[config.mk]
export PLATFORM = asap7
export DESIGN_NAME = mem_req_arbiter_flat
export DESIGN_NICKNAME = d
export VERILOG_FILES = /design/src/rtl/mem_arb_pkg.sv /design/src/rtl/mem_req_arbiter_if.sv /design/src/rtl/mem_req_arbiter_rr_pick.sv /design/src/rtl/mem_req_arbiter.sv /design/src/flat_wrapper.sv
export SDC_FILE = /design/constraint.sdc
export NUM_CORES = 1
export LEC_CHECK = 0
export BUFFER_PORTS_ARGS = -buffer_cell BUFx2_ASAP7_75t_R
export CAP_MARGIN = 20
export CORE_MARGIN = 1
export CORE_UTILIZATION = 40
export CORNER = WC
export DETAILED_ROUTE_END_ITERATION = 8
export PLACE_DENSITY_LB_ADDON = 0.1
export SYNTH_ARGS = -nofsm -noshare
export SYNTH_HDL_FRONTEND = slang
export SYNTH_SLANG_ARGS = --single-unit
[constraint.sdc]
# times in ps, capacitances in fF
create_clock -name clk -period 720 [get_ports clk]
set_input_delay 36 -clock clk [delete_from_list [all_inputs] [get_ports clk]]
set_output_delay 36 -clock clk [all_outputs]
set_load 2 [all_outputs]
[src/rtl/mem_arb_pkg.sv]
// Shared types and widths for the SDRAM read-port arbiter.
// maxTrans sets the largest burst length; it defaults to 16 when no build define supplies it.
`ifndef maxTrans
`define maxTrans 16
`endif

package mem_arb_pkg;
  typedef enum logic {IDLE = 1'b0, BUSY = 1'b1} arb_state_t;

  localparam int SDRAM_ADDR_W = 25;
  localparam int SDRAM_DATA_W = 32;
endpackage

[src/rtl/mem_req_arbiter_if.sv]
// Client-side and SDRAM-side read-port bundle; master is the arbiter's view, slave the environment's.
interface mem_req_arbiter_if
  import mem_arb_pkg::*;
#(
  parameter int NUM_CLIENTS = 4,
  parameter int TS_W        = $clog2(`maxTrans)
);
  logic [NUM_CLIENTS-1:0][SDRAM_ADDR_W-1:0] cl_addr;
  logic [NUM_CLIENTS-1:0][TS_W-1:0]         cl_transSize;
  logic [NUM_CLIENTS-1:0]                   cl_readReq;
  logic [NUM_CLIENTS-1:0]                   cl_readValid_out;
  logic [SDRAM_DATA_W-1:0]                  cl_readData;
  logic [NUM_CLIENTS-1:0]                   cl_doneRead;
  logic [SDRAM_ADDR_W-1:0]                  addr_cache_to_sdram;
  logic [TS_W-1:0]                          transSize;
  logic                                     readReq;
  logic                                     readValid_out;
  logic [SDRAM_DATA_W-1:0]                  readData;
  logic                                     doneRead;

  modport master (
    input  cl_addr, cl_transSize, cl_readReq, readValid_out, readData, doneRead,
    output cl_readValid_out, cl_readData, cl_doneRead, addr_cache_to_sdram, transSize, readReq
  );
  modport slave (
    output cl_addr, cl_transSize, cl_readReq, readValid_out, readData, doneRead,
    input  cl_readValid_out, cl_readData, cl_doneRead, addr_cache_to_sdram, transSize, readReq
  );
endinterface

[src/rtl/mem_req_arbiter_rr_pick.sv]
// Combinational round-robin picker: first set req bit scanning upward from rr_ptr, with wrap.
module rr_pick #(
  parameter int N     = 4,
  parameter int CLI_W = $clog2(N)
) (
  input  logic [N-1:0]     req,
  input  logic [CLI_W-1:0] rr_ptr,
  output logic             any_req,
  output logic [CLI_W-1:0] pick
);
  logic [CLI_W:0] idx;

  // Scan from the farthest offset down so the nearest requester wins; wrap by compare, not truncation.
  always_comb begin
    any_req = |req;
    pick    = '0;
    idx     = '0;
    for (int k = N - 1; k >= 0; k--) begin
      idx = {1'b0, rr_ptr} + (CLI_W+1)'(k);
      if (idx >= (CLI_W+1)'(N)) idx = idx - (CLI_W+1)'(N);
      if (req[idx[CLI_W-1:0]]) pick = idx[CLI_W-1:0];
    end
  end
endmodule

[src/rtl/mem_req_arbiter.sv]
// Round-robin arbiter sharing one SDRAM read port among NUM_CLIENTS miss handlers.
// Optional MEM_ARB_BEAT_CHECK_EN adds a beat counter and sticky err_beat output.
module mem_req_arbiter
  import mem_arb_pkg::*;
#(
  parameter int NUM_CLIENTS = 4,
  parameter int TS_W        = $clog2(`maxTrans),
  parameter int CLI_W       = $clog2(NUM_CLIENTS)
) (
  input  logic              clk,
  input  logic              rst,
  mem_req_arbiter_if.master bus,
  output logic              busy,
  output logic [CLI_W-1:0]  grant_id
`ifdef MEM_ARB_BEAT_CHECK_EN
  ,
  output logic              err_beat
`endif
);
  arb_state_t       state, state_nxt;
  logic [CLI_W-1:0] rr_ptr, rr_nxt, grant_nxt, pick;
  logic             any_req;

  rr_pick #(.N(NUM_CLIENTS), .CLI_W(CLI_W)) u_pick (
    .req     (bus.cl_readReq),
    .rr_ptr  (rr_ptr),
    .any_req (any_req),
    .pick    (pick)
  );

  always_ff @(posedge clk or posedge rst) begin
    if (rst) begin
      state    <= IDLE;
      rr_ptr   <= '0;
      grant_id <= '0;
    end else begin
      state    <= state_nxt;
      rr_ptr   <= rr_nxt;
      grant_id <= grant_nxt;
    end
  end

  always_comb begin
    state_nxt = state;
    grant_nxt = grant_id;
    rr_nxt    = rr_ptr;
    case (state)
      IDLE: if (any_req) begin
        state_nxt = BUSY;
        grant_nxt = pick;
      end
      BUSY: if (bus.doneRead) begin
        state_nxt = IDLE;
        rr_nxt    = (grant_id == CLI_W'(NUM_CLIENTS - 1)) ? '0 : grant_id + 1'b1;
      end
    endcase
  end

  assign busy                    = (state == BUSY);
  assign bus.readReq             = busy & bus.cl_readReq[grant_id];
  assign bus.addr_cache_to_sdram = bus.cl_addr[grant_id];
  assign bus.transSize           = bus.cl_transSize[grant_id];
  assign bus.cl_readData         = bus.readData;

  // Strobes reach only the granted client; anything arriving in IDLE is dropped.
  for (genvar i = 0; i < NUM_CLIENTS; i++) begin : g_cl
    assign bus.cl_readValid_out[i] = busy && (grant_id == CLI_W'(i)) && bus.readValid_out;
    assign bus.cl_doneRead[i]      = busy && (grant_id == CLI_W'(i)) && bus.doneRead;
  end

`ifdef MEM_ARB_BEAT_CHECK_EN
  logic [TS_W:0] beat_cnt, beats_now;

  // beats_now folds in a beat landing in the same cycle as doneRead.
  assign beats_now = beat_cnt + (TS_W+1)'(bus.readValid_out);

  always_ff @(posedge clk or posedge rst) begin
    if (rst) begin
      beat_cnt <= '0;
      err_beat <= 1'b0;
    end else begin
      if (state == IDLE)           beat_cnt <= '0;
      else if (bus.readValid_out)  beat_cnt <= beats_now;
      if (busy && bus.doneRead && (beats_now != {1'b0, bus.transSize})) err_beat <= 1'b1;
      if (!busy && (bus.readValid_out || bus.doneRead))                err_beat <= 1'b1;
    end
  end
`endif
endmodule

[src/flat_wrapper.sv]
// flat-port wrapper written by rule: the top's interface ports become plain ports
module mem_req_arbiter_flat import mem_arb_pkg::*;
#(
  parameter int NUM_CLIENTS = 4,
  parameter int TS_W        = $clog2(`maxTrans),
  parameter int CLI_W       = $clog2(NUM_CLIENTS)
)
  (clk, rst, busy, grant_id, bus_cl_addr, bus_cl_transSize, bus_cl_readReq, bus_readValid_out, bus_readData, bus_doneRead, bus_cl_readValid_out, bus_cl_readData, bus_cl_doneRead, bus_addr_cache_to_sdram, bus_transSize, bus_readReq);
  mem_req_arbiter_if #(.NUM_CLIENTS(NUM_CLIENTS), .TS_W(TS_W)) bus_i ();
  input  logic clk;
  input  logic rst;
  output logic busy;
  output logic [CLI_W-1:0] grant_id;
  input wire logic [$bits(bus_i.cl_addr)-1:0] bus_cl_addr;
  input wire logic [$bits(bus_i.cl_transSize)-1:0] bus_cl_transSize;
  input wire logic [$bits(bus_i.cl_readReq)-1:0] bus_cl_readReq;
  input wire logic [$bits(bus_i.readValid_out)-1:0] bus_readValid_out;
  input wire logic [$bits(bus_i.readData)-1:0] bus_readData;
  input wire logic [$bits(bus_i.doneRead)-1:0] bus_doneRead;
  output wire logic [$bits(bus_i.cl_readValid_out)-1:0] bus_cl_readValid_out;
  output wire logic [$bits(bus_i.cl_readData)-1:0] bus_cl_readData;
  output wire logic [$bits(bus_i.cl_doneRead)-1:0] bus_cl_doneRead;
  output wire logic [$bits(bus_i.addr_cache_to_sdram)-1:0] bus_addr_cache_to_sdram;
  output wire logic [$bits(bus_i.transSize)-1:0] bus_transSize;
  output wire logic [$bits(bus_i.readReq)-1:0] bus_readReq;
  assign bus_i.cl_addr = bus_cl_addr;
  assign bus_i.cl_transSize = bus_cl_transSize;
  assign bus_i.cl_readReq = bus_cl_readReq;
  assign bus_i.readValid_out = bus_readValid_out;
  assign bus_i.readData = bus_readData;
  assign bus_i.doneRead = bus_doneRead;
  assign bus_cl_readValid_out = bus_i.cl_readValid_out;
  assign bus_cl_readData = bus_i.cl_readData;
  assign bus_cl_doneRead = bus_i.cl_doneRead;
  assign bus_addr_cache_to_sdram = bus_i.addr_cache_to_sdram;
  assign bus_transSize = bus_i.transSize;
  assign bus_readReq = bus_i.readReq;
  mem_req_arbiter #(.NUM_CLIENTS(NUM_CLIENTS), .TS_W(TS_W), .CLI_W(CLI_W)) u_core (.clk(clk), .rst(rst), .bus(bus_i), .busy(busy), .grant_id(grant_id));
endmodule
==> flow_summary.json, run 1 <==
{
  "synth_common_cells": "65 x AO21x1, 64 x AND2x2, 49 x BUFx2",
  "clk_path_buf_depth": 2,
  "wirelength_um": 796,
  "yosysSeqAreaShare": 0.0736,
  "min-delay-start": "bus_doneRead",
  "r2r_end": "u_core.rr_ptr[1]",
  "die_w_um": 10.0,
  "globalRouteTotalUtil": 0.0924,
  "root_buffer": "BUFx2",
  "place_ws_ps": 245,
  "die_h_um": 10.0,
  "setup_slack_ps": 192,
  "row_count": 29,
  "synth-async-reset-ratio": 1.00,
  "syn_inst": 280,
  "hold_viol_final": 0,
  "grt_setup_unrepaired": "false",
  "wl_per_cell_um": 1.73,
  "run_status": "finished clean",
  "worstHoldPathCells": 2,
  "place_area_um2": 35.8,
  "area_growth_pct": 40.4,
  "ys_warn_count": 1,
  "dr.pass1.iters": 2,
  "final_area_um2": 36.2,
  "place_congestion": 0.539,
  "io_pins": 229,
  "ant_nets": 0,
  "post-synth-top-count-cell": "AO21x1",
  "start_util": 0.412,
  "setup_viol": 0,
  "maxSlewHeadroom": 0.0919,
  "drt_iter0_drc": 63,
  "drive_gt1_frac": 0.754,
  "cts.sinks": 5,
  "grt-ovfl-total": 0,
  "synth_cell_types": 18,
  "grt_max_degree": 67,
  "path_class": "flop to output pin",
  "maxCapViolCount": 0,
  "viasPerCell": 6.14,
  "clk_pin_slew_ps": 18,
  "timing.final.crit_share": 0.733,
  "drc": 0,
  "finalCriticalPeriod_ps": 528,
  "post_cts_resized": 0,
  "synth.top_cell.area_share": 0.221,
  "die_area_um2": 101,
  "num_antenna_cells": 0,
  "r2r-start": "u_core.grant_id[0]",
  "cp.arrival_ps": 492,
  "slew_violations": 0,
  "finalPower_uw": 253,
  "grt_pass1_vias": 2754,
  "fin_cells": 461,
  "hold_end": "u_core.busy",
  "hold_class": "primary input to flop",
  "p_leak_nw": 430,
  "rrSetupSlack_ps": 341,
  "ys_top_cells_by_area": "AO21x1 22%, AND2x2 22%, BUFx2 14%, OA21x2 12%, OR2x2 10%",
  "required_ps": 684,
  "dp_cells": 456,
  "synth_area_um2": 25.8,
  "core_um2": 62.6,
  "ir_drop_mv": 2.13,
  "tightest_slew_ps": 291,
  "reg2reg_depth": 4,
  "crit_path_max_fanout": 56,
  "grt_pass1_wl_um": 1220,
  "portBuffers": 164,
  "crit_path_end_kind": "output pin",
  "cts_max_level": 1,
  "vias": 2830,
  "cts_tree": "done",
  "fmax_mhz": 1900,
  "synth_ff_type": "DFFASRHQNx1",
  "synth_seq_cells": 5,
  "critPathLaunchType": "flop",
  "cts_buffers": 3,
  "skew_ps": 2.59,
  "avgSynthCellArea_um2": 0.0920,
  "finalSetupTns_ps": 0,
  "power_density_nw_per_um2": 6980,
  "clk_latency_ps": 52,
  "yosysTopAreaCell": "AO21x1",
  "nNetsFinal": 560,
  "dp_hpwl_um": 620
}
[timing repair]
action,CTS,global route
setup buffers,0,0
endpoints found under the hold margin,5,0
hold buffers,1,0
[worst max-delay path, cell delays in order (launching register included)]
cell,delay [ps]
DFFASRHQNx1,98
INVx2,128
BUFx2,87
AO21x1,32
OR2x2,26
OA21x2,31
BUFx2,32
[cell families after synthesis]
group,after synthesis,synth area share
flip-flops,5,0.0736
buffers and inverters,60,0.170
AND/OR/NAND/NOR,109,0.371
AO/OA/AOI/OAI,105,0.384
other,1,0.00170
[power by group]
| part | internal (mW) | switching [mW] |
|---|---|---|
| combinational | 0.129 | 0.0999 |
| sequential | 0.0116 | 0.00441 |
| clock | 0.00432 | 0.00249 |
| total | 0.145 | 0.107 |
[flip-flops by register name, indices dropped and copies added (netlist names)]
signal	count
u_core.grant_id	2
u_core.rr_ptr	2
u_core.busy	1
[metal layers]
layer | GRT usage | up-vias | wire length, um
M7 | 0 | - | 0
M6 | 0.00524 | 2 | 4
M5 | 0.0477 | 22 | 85
M4 | 0.0400 | 134 | 118
M3 | 0.154 | 217 | 300
M2 | 0.212 | 1317 | 287
M1 | - | 1138 | -
[final cells by class]
| type | count | area (um^2) |
|---|---|---|
| Tie cell | 5 | 0.219 |
| Multi-Input combinational cell | 214 | 19.4 |
| Sequential cell | 5 | 1.90 |
| Clock buffer | 4 | 0.292 |
| Tap cell | 58 | 1.69 |
| Inverter | 7 | 0.350 |
| Timing Repair Buffer | 168 | 12.3 |
| Fill cell | 420 | 26.4 |
[how the worst max path moves through the flow]
stage                                  start  slack (ps)                           to
after global placement    u_core.grant_id[0]         245   bus_addr_cache_to_sdram[9]
after global routing      u_core.grant_id[0]         168  bus_addr_cache_to_sdram[11]
final                     u_core.grant_id[0]         192   bus_addr_cache_to_sdram[8]
after CTS                 u_core.grant_id[0]         185   bus_addr_cache_to_sdram[8]
after floorplan           u_core.grant_id[0]         378                  bus_readReq
after detailed placement  u_core.grant_id[0]         245   bus_addr_cache_to_sdram[8]
[cells in the final DEF, fill, tap and decap left out]
cell         count
AND3x1           8
AND2x2          64
AO21x1          65
OAI21x1          2
NOR2x1           2
OR2x2           30
DFFASRHQNx1      5
INVx2            3
BUFx2          171
OA21x2          31
NAND2x1          4
OA211x2          4
INVx1            4
BUFx3            1
AOI21x1          3
TIEHIx1          5
OR4x1            1
[through the flow]
step	util	hold WS, ps
3_3_place_gp	0.572	53.9
4_1_cts	0.578	8.98
5_1_grt	0.578	11.4
3_5_place_dp	0.572	53.9
2_1_floorplan	-	23.5
6_report	0.578	9.69
Note: power is estimated with default switching activity, not from simulation.
==> inputs of run 2 (changes only) <==
Settings changed: CORE_UTILIZATION 40 to 33.
Clock period 720 ps to 472 ps, I/O delays scaled along.
==> run 2 against run 1 <==
Compared with the run above:
- register-to-register slack worse by 200 ps
- cell count up 2.8%
- clock power rose by 54%
- worst setup slack worse by 170 ps
==> flow_summary.json, run 2 (same netlist as run 1, synthesis figures left out) <==
{
  "power_density_nw_per_um2": 10500,
  "maxSlewHeadroom": 0.597,
  "critPathLaunchType": "flop",
  "dp_hpwl_um": 674,
  "cp-endpoint": "bus_addr_cache_to_sdram[16]",
  "wl_m2_um": 292,
  "start_util": 0.339,
  "r2r-start": "u_core.grant_id[1]",
  "ir_drop_mv": 2.83,
  "cts.sinks": 5,
  "die_w_um": 10.8,
  "clk_latency_ps": 52,
  "crit_path_max_fanout": 25,
  "p_leak_nw": 439,
  "setup_viol": 0,
  "rrSetupSlack_ps": 138,
  "hold_class": "primary input to async pin",
  "viasPerCell": 6.13,
  "finalPower_uw": 390,
  "seq_area_um2": 1.90,
  "run_status": "finished clean",
  "cts_tree": "done",
  "fin_cells": 474,
  "row_count": 32,
  "place_ws_ps": 84.3,
  "fillers": 500,
  "setup_slack_ps": 27.4,
  "mostFrequentLayoutCells": "175 x BUFx2, 65 x AO21x1, 64 x AND2x2",
  "globalRouteTotalUtil": 0.0806,
  "timing.final.crit_share": 0.942,
  "grt-ovfl-total": 0,
  "portBuffers": 164,
  "cts_setup_buffers": 0,
  "cp.arrival_ps": 421,
  "maxCapViolCount": 0,
  "vias": 2906,
  "nNetsFinal": 567,
  "grt_max_degree": 38,
  "die_h_um": 10.8,
  "path_class": "flop to output pin",
  "cts_max_level": 1,
  "finalSetupTns_ps": 0,
  "required_ps": 448,
  "multi_input_area_um2": 19.4,
  "path_cells": "BUFx2, AND2x2, AO21x1, OR2x2, OA21x2, BUFx2",
  "num_antenna_cells": 0,
  "drive_gt1_frac": 0.759,
  "r2r_end": "u_core.rr_ptr[1]",
  "skew_ps": 2.63,
  "post_cts_resized": 0,
  "core_um2": 76.0,
  "top_layer_used": "M6",
  "finalCriticalPeriod_ps": 445,
  "wirelength_um": 813,
  "ant_nets": 0,
  "dr_wl_m3_um": 300,
  "place_area_um2": 36.5,
  "crit_path_end_kind": "output pin",
  "drc": 0,
  "clk_path_buf_depth": 2,
  "root_buffer": "BUFx2",
  "wl_m4_um": 133,
  "cp_common_cell": "BUFx2",
  "final_area_um2": 36.9,
  "area_growth_pct": 43.4,
  "slew_violations": 0,
  "io_pins": 229,
  "die_area_um2": 117,
  "clk_pin_slew_ps": 19,
  "drt_iter0_drc": 44,
  "cts_buffers": 3,
  "wl_per_cell_um": 1.72,
  "dp_cells": 468,
  "critical_path.startpoint": "u_core.grant_id[0]",
  "final_common_cell": "BUFx2",
  "cts.hold.buffers_added": 2,
  "reg2reg_depth": 4,
  "critPathMaxStageDelay_ps": 109,
  "place_congestion": 0.547,
  "fmax_mhz": 2250,
  "grt_pass1_vias": 2705,
  "slowest_stage": "DFFASRHQNx1",
  "tightest_slew_ps": 129,
  "hold_viol_final": 0,
  "grt_setup_unrepaired": "false",
  "dr.pass1.iters": 2,
  "grt_pass1_wl_um": 1270
}
## run 2: final cells by class
| type | count | area share |
|---|---|---|
| inverter | 7 | 0.00947 |
| tie | 5 | 0.00592 |
| timing repair buffer | 175 | 0.348 |
| clock buffer | 4 | 0.00789 |
| sequential | 5 | 0.0513 |
| tap | 64 | 0.0505 |
| multi-input combinational | 214 | 0.526 |
## run 2: worst max-delay path, delay by kind of cell (launching register included)
kind / cells / cell delay (ps)
AO/OA/AOI/OAI: 2 / 59
flip-flops: 1 / 109
AND/OR/NAND/NOR: 2 / 87
buffers and inverters: 2 / 111
## run 2: how the worst min path moves through the flow
stage / endpoint / slack (ps) / cells past startpoint
final: u_core.rr_ptr[1] / 9 / 3
after global routing: u_core.rr_ptr[1] / 10 / 3
after CTS: u_core.rr_ptr[1] / 10 / 3
after detailed placement: u_core.rr_ptr[1] / 43 / 2
after global placement: u_core.rr_ptr[1] / 43 / 2
after floorplan: u_core.busy / 11 / 1
## run 2: power breakdown
part | internal, mW | switching (mW) | total [mW]
clock network | 0.00659 | 0.00394 | 0.0105
logic | 0.201 | 0.151 | 0.353
registers | 0.0177 | 0.00851 | 0.0262
## run 2: through the flow
stage               hold slack, ps   util
floorplan                     11.1      -
global placement              43.2  0.480
detailed placement            42.7  0.480
CTS                           9.88  0.486
global route                  9.60  0.486
finish                        9.40  0.486
## run 2: layer usage
layer | up-vias | global-route usage
M5 | 16 | 0.0458
M7 | - | 0
M1 | 1152 | -
M4 | 131 | 0.0488
M6 | 0 | 0.00484
M3 | 228 | 0.128
M2 | 1379 | 0.176
==> inputs of run 3 (changes only) <==
Settings changed: ABC_AREA set to 1, CORE_UTILIZATION 33 to 30, SLEW_MARGIN set to 10.
==> run 3 against run 2 <==
Compared with the run above:
- clock-buffer cell count unchanged
- non-clock buffer count decreased by 4
- area after synthesis down 23%
- critical path depth unchanged
- critical endpoint is now bus_addr_cache_to_sdram[5]
==> flow_summary.json, run 3 <==
{
  "run_status": "finished clean",
  "critPathLaunchType": "flop",
  "core_um2": 63.4,
  "yosysSeqAreaShare": 0.0952,
  "grt_max_degree": 33,
  "synth_seq_cells": 5,
  "synth_cell_types": 22,
  "die_area_um2": 103,
  "cts_buffers": 3,
  "maxCapViolCount": 0,
  "vias": 2444,
  "seq_area_um2": 1.90,
  "cts.sinks": 5,
  "hold_class": "primary input to async pin",
  "wl_m4_um": 128,
  "clk_pin_slew_ps": 17,
  "ys_top_cells_by_area": "AO221x1 22%, AO22x1 20%, BUFx2 16%, DFFASRHQNx1 9.5%, NAND2x1 5.7%",
  "hold_viol_final": 0,
  "finalSetupTns_ps": 0,
  "fillers": 363,
  "post-synth-top-count-cell": "BUFx2",
  "wl_per_cell_um": 2.22,
  "die_h_um": 10.1,
  "dr_wl_m3_um": 325,
  "grt-ovfl-total": 0,
  "multi_input_area_um2": 14.0,
  "skew_ps": 2.29,
  "power_density_nw_per_um2": 9540,
  "drc": 0,
  "grt_pass1_vias": 2416,
  "required_ps": 448,
  "io_pins": 229,
  "synth-async-reset-ratio": 1.00,
  "num_antenna_cells": 0,
  "crit_path_max_fanout": 32,
  "whs_ps": 10.7,
  "r2r_end": "u_core.grant_id[0]",
  "cp.arrival_ps": 432,
  "start_util": 0.314,
  "synth_common_cells": "44 x BUFx2, 31 x AO22x1, 30 x AO221x1",
  "globalRouteTotalUtil": 0.0937,
  "dp_hpwl_um": 697,
  "cts_tree": "done",
  "cp_top_family": "buffers and inverters",
  "setup_slack_ps": 16.2,
  "ys_warn_count": 1,
  "cts_setup_buffers": 0,
  "drt_iter0_drc": 84,
  "place_ws_ps": 79.7,
  "syn_inst": 177,
  "wirelength_um": 819,
  "synth_ff_type": "DFFASRHQNx1",
  "grt_setup_unrepaired": "false",
  "dr.pass1.iters": 4,
  "maxSlewHeadroom": 0.642,
  "place_area_um2": 30.7,
  "path_cells": "INVx2, NOR2x1, BUFx3, AO22x1, AO221x1, BUFx2",
  "fmax_mhz": 2190,
  "yosysTopAreaCell": "AO221x1",
  "p_leak_nw": 320,
  "fin_cells": 369,
  "nNetsFinal": 468,
  "finalCriticalPeriod_ps": 456,
  "avgSynthCellArea_um2": 0.113,
  "r2r-start": "u_core.rr_ptr[0]",
  "clk_path_buf_depth": 2,
  "ir_drop_mv": 2.29,
  "drive_gt1_frac": 0.617,
  "slowest_stage": "DFFASRHQNx1",
  "timing.critical_path.buf_inv": 3,
  "viasPerCell": 6.62,
  "row_count": 29,
  "clk_latency_ps": 51,
  "timing.final.crit_share": 0.966,
  "final_area_um2": 31.1,
  "tightest_slew_ps": 115,
  "area_growth_pct": 56.2,
  "ant_nets": 0,
  "critPathMaxStageDelay_ps": 119,
  "grt_pass1_wl_um": 1210,
  "portBuffers": 164,
  "synth.top_cell.area_share": 0.220,
  "die_w_um": 10.1,
  "cts_max_level": 1,
  "mostFrequentLayoutCells": "173 x BUFx2, 31 x AO22x1, 30 x AO221x1",
  "finalPower_uw": 297,
  "synth_area_um2": 19.9,
  "final_util": 0.490,
  "slew_violations": 0,
  "setup_viol": 0,
  "reg2reg_depth": 8,
  "dp_cells": 364,
  "final_common_cell": "BUFx2",
  "crit_path_end_kind": "output pin",
  "path_class": "flop to output pin",
  "place_congestion": 0.577,
  "root_buffer": "BUFx2",
  "wl_m2_um": 254,
  "rrSetupSlack_ps": 84
}
-- run 3: changes by cell type in the layout (fill, tap and decap cells not counted), moves of 3 or more --
cell	previous run	this run
AO21x1	65	6
AND2x2	64	9
AO22x1	0	31
AO221x1	0	30
OR2x2	30	0
OA21x2	31	2
NAND2x1	4	13
OA211x2	4	0
OAI21x1	2	6
AND3x1	8	5
NOR2x1	2	5
-- run 3: where the power goes --
| part | total (mW) | internal [mW] | switching [mW] |
|---|---|---|---|
| sequential | 0.0234 | 0.0172 | 0.00625 |
| clock | 0.0103 | 0.00659 | 0.00368 |
| combinational | 0.263 | 0.125 | 0.137 |
-- run 3: what timing repair did --
action,CTS,global route
gates resized for setup,0,0
endpoints found under the hold margin,5,0
hold buffers,1,0
-- run 3: final cells by class --
cell class	instances	share of cell area
flip-flops and latches	5	0.0609
tie cells	5	0.00703
repair buffers	171	0.402
multi-input cells	117	0.450
clock buffers	4	0.00938
inverters	9	0.0169
well taps	58	0.0544
-- run 3: routing by layer --
metal,GRT usage,share of wire
M2,0.179,0.31
M6,0.000646,0
M7,0,0
M5,0.0748,0.14
M3,0.162,0.40
M4,0.0503,0.16
-- run 3: how the worst max path moves through the flow --
stage,start,end,slack (ps),depth (start not counted)
6_report,u_core.grant_id[0],bus_addr_cache_to_sdram[5],16,6
3_3_place_gp,u_core.rr_ptr[0],u_core.grant_id[0],82,8
3_5_place_dp,u_core.grant_id[0],bus_addr_cache_to_sdram[5],80,6
5_1_grt,u_core.grant_id[0],bus_addr_cache_to_sdram[5],3,6
2_1_floorplan,u_core.grant_id[0],bus_addr_cache_to_sdram[0],122,5
4_1_cts,u_core.grant_id[0],bus_addr_cache_to_sdram[5],20,6
-- run 3: worst register-to-register path: stages (launching register included) --
cell,delay (ps)
DFFASRHQNx1,78
BUFx2,65
XOR2x1,63
OAI21x1,40
NAND2x2,31
NOR2x1,20
NAND2x1,20
AOI21x1,17
OAI21x1,21
-- run 3: cells by family after synthesis --
family          share of synthesized area
buf+inv                             0.201
xor+xnor                           0.0168
compound gates                      0.525
flops                              0.0952
simple gates                        0.160
other cells                       0.00220
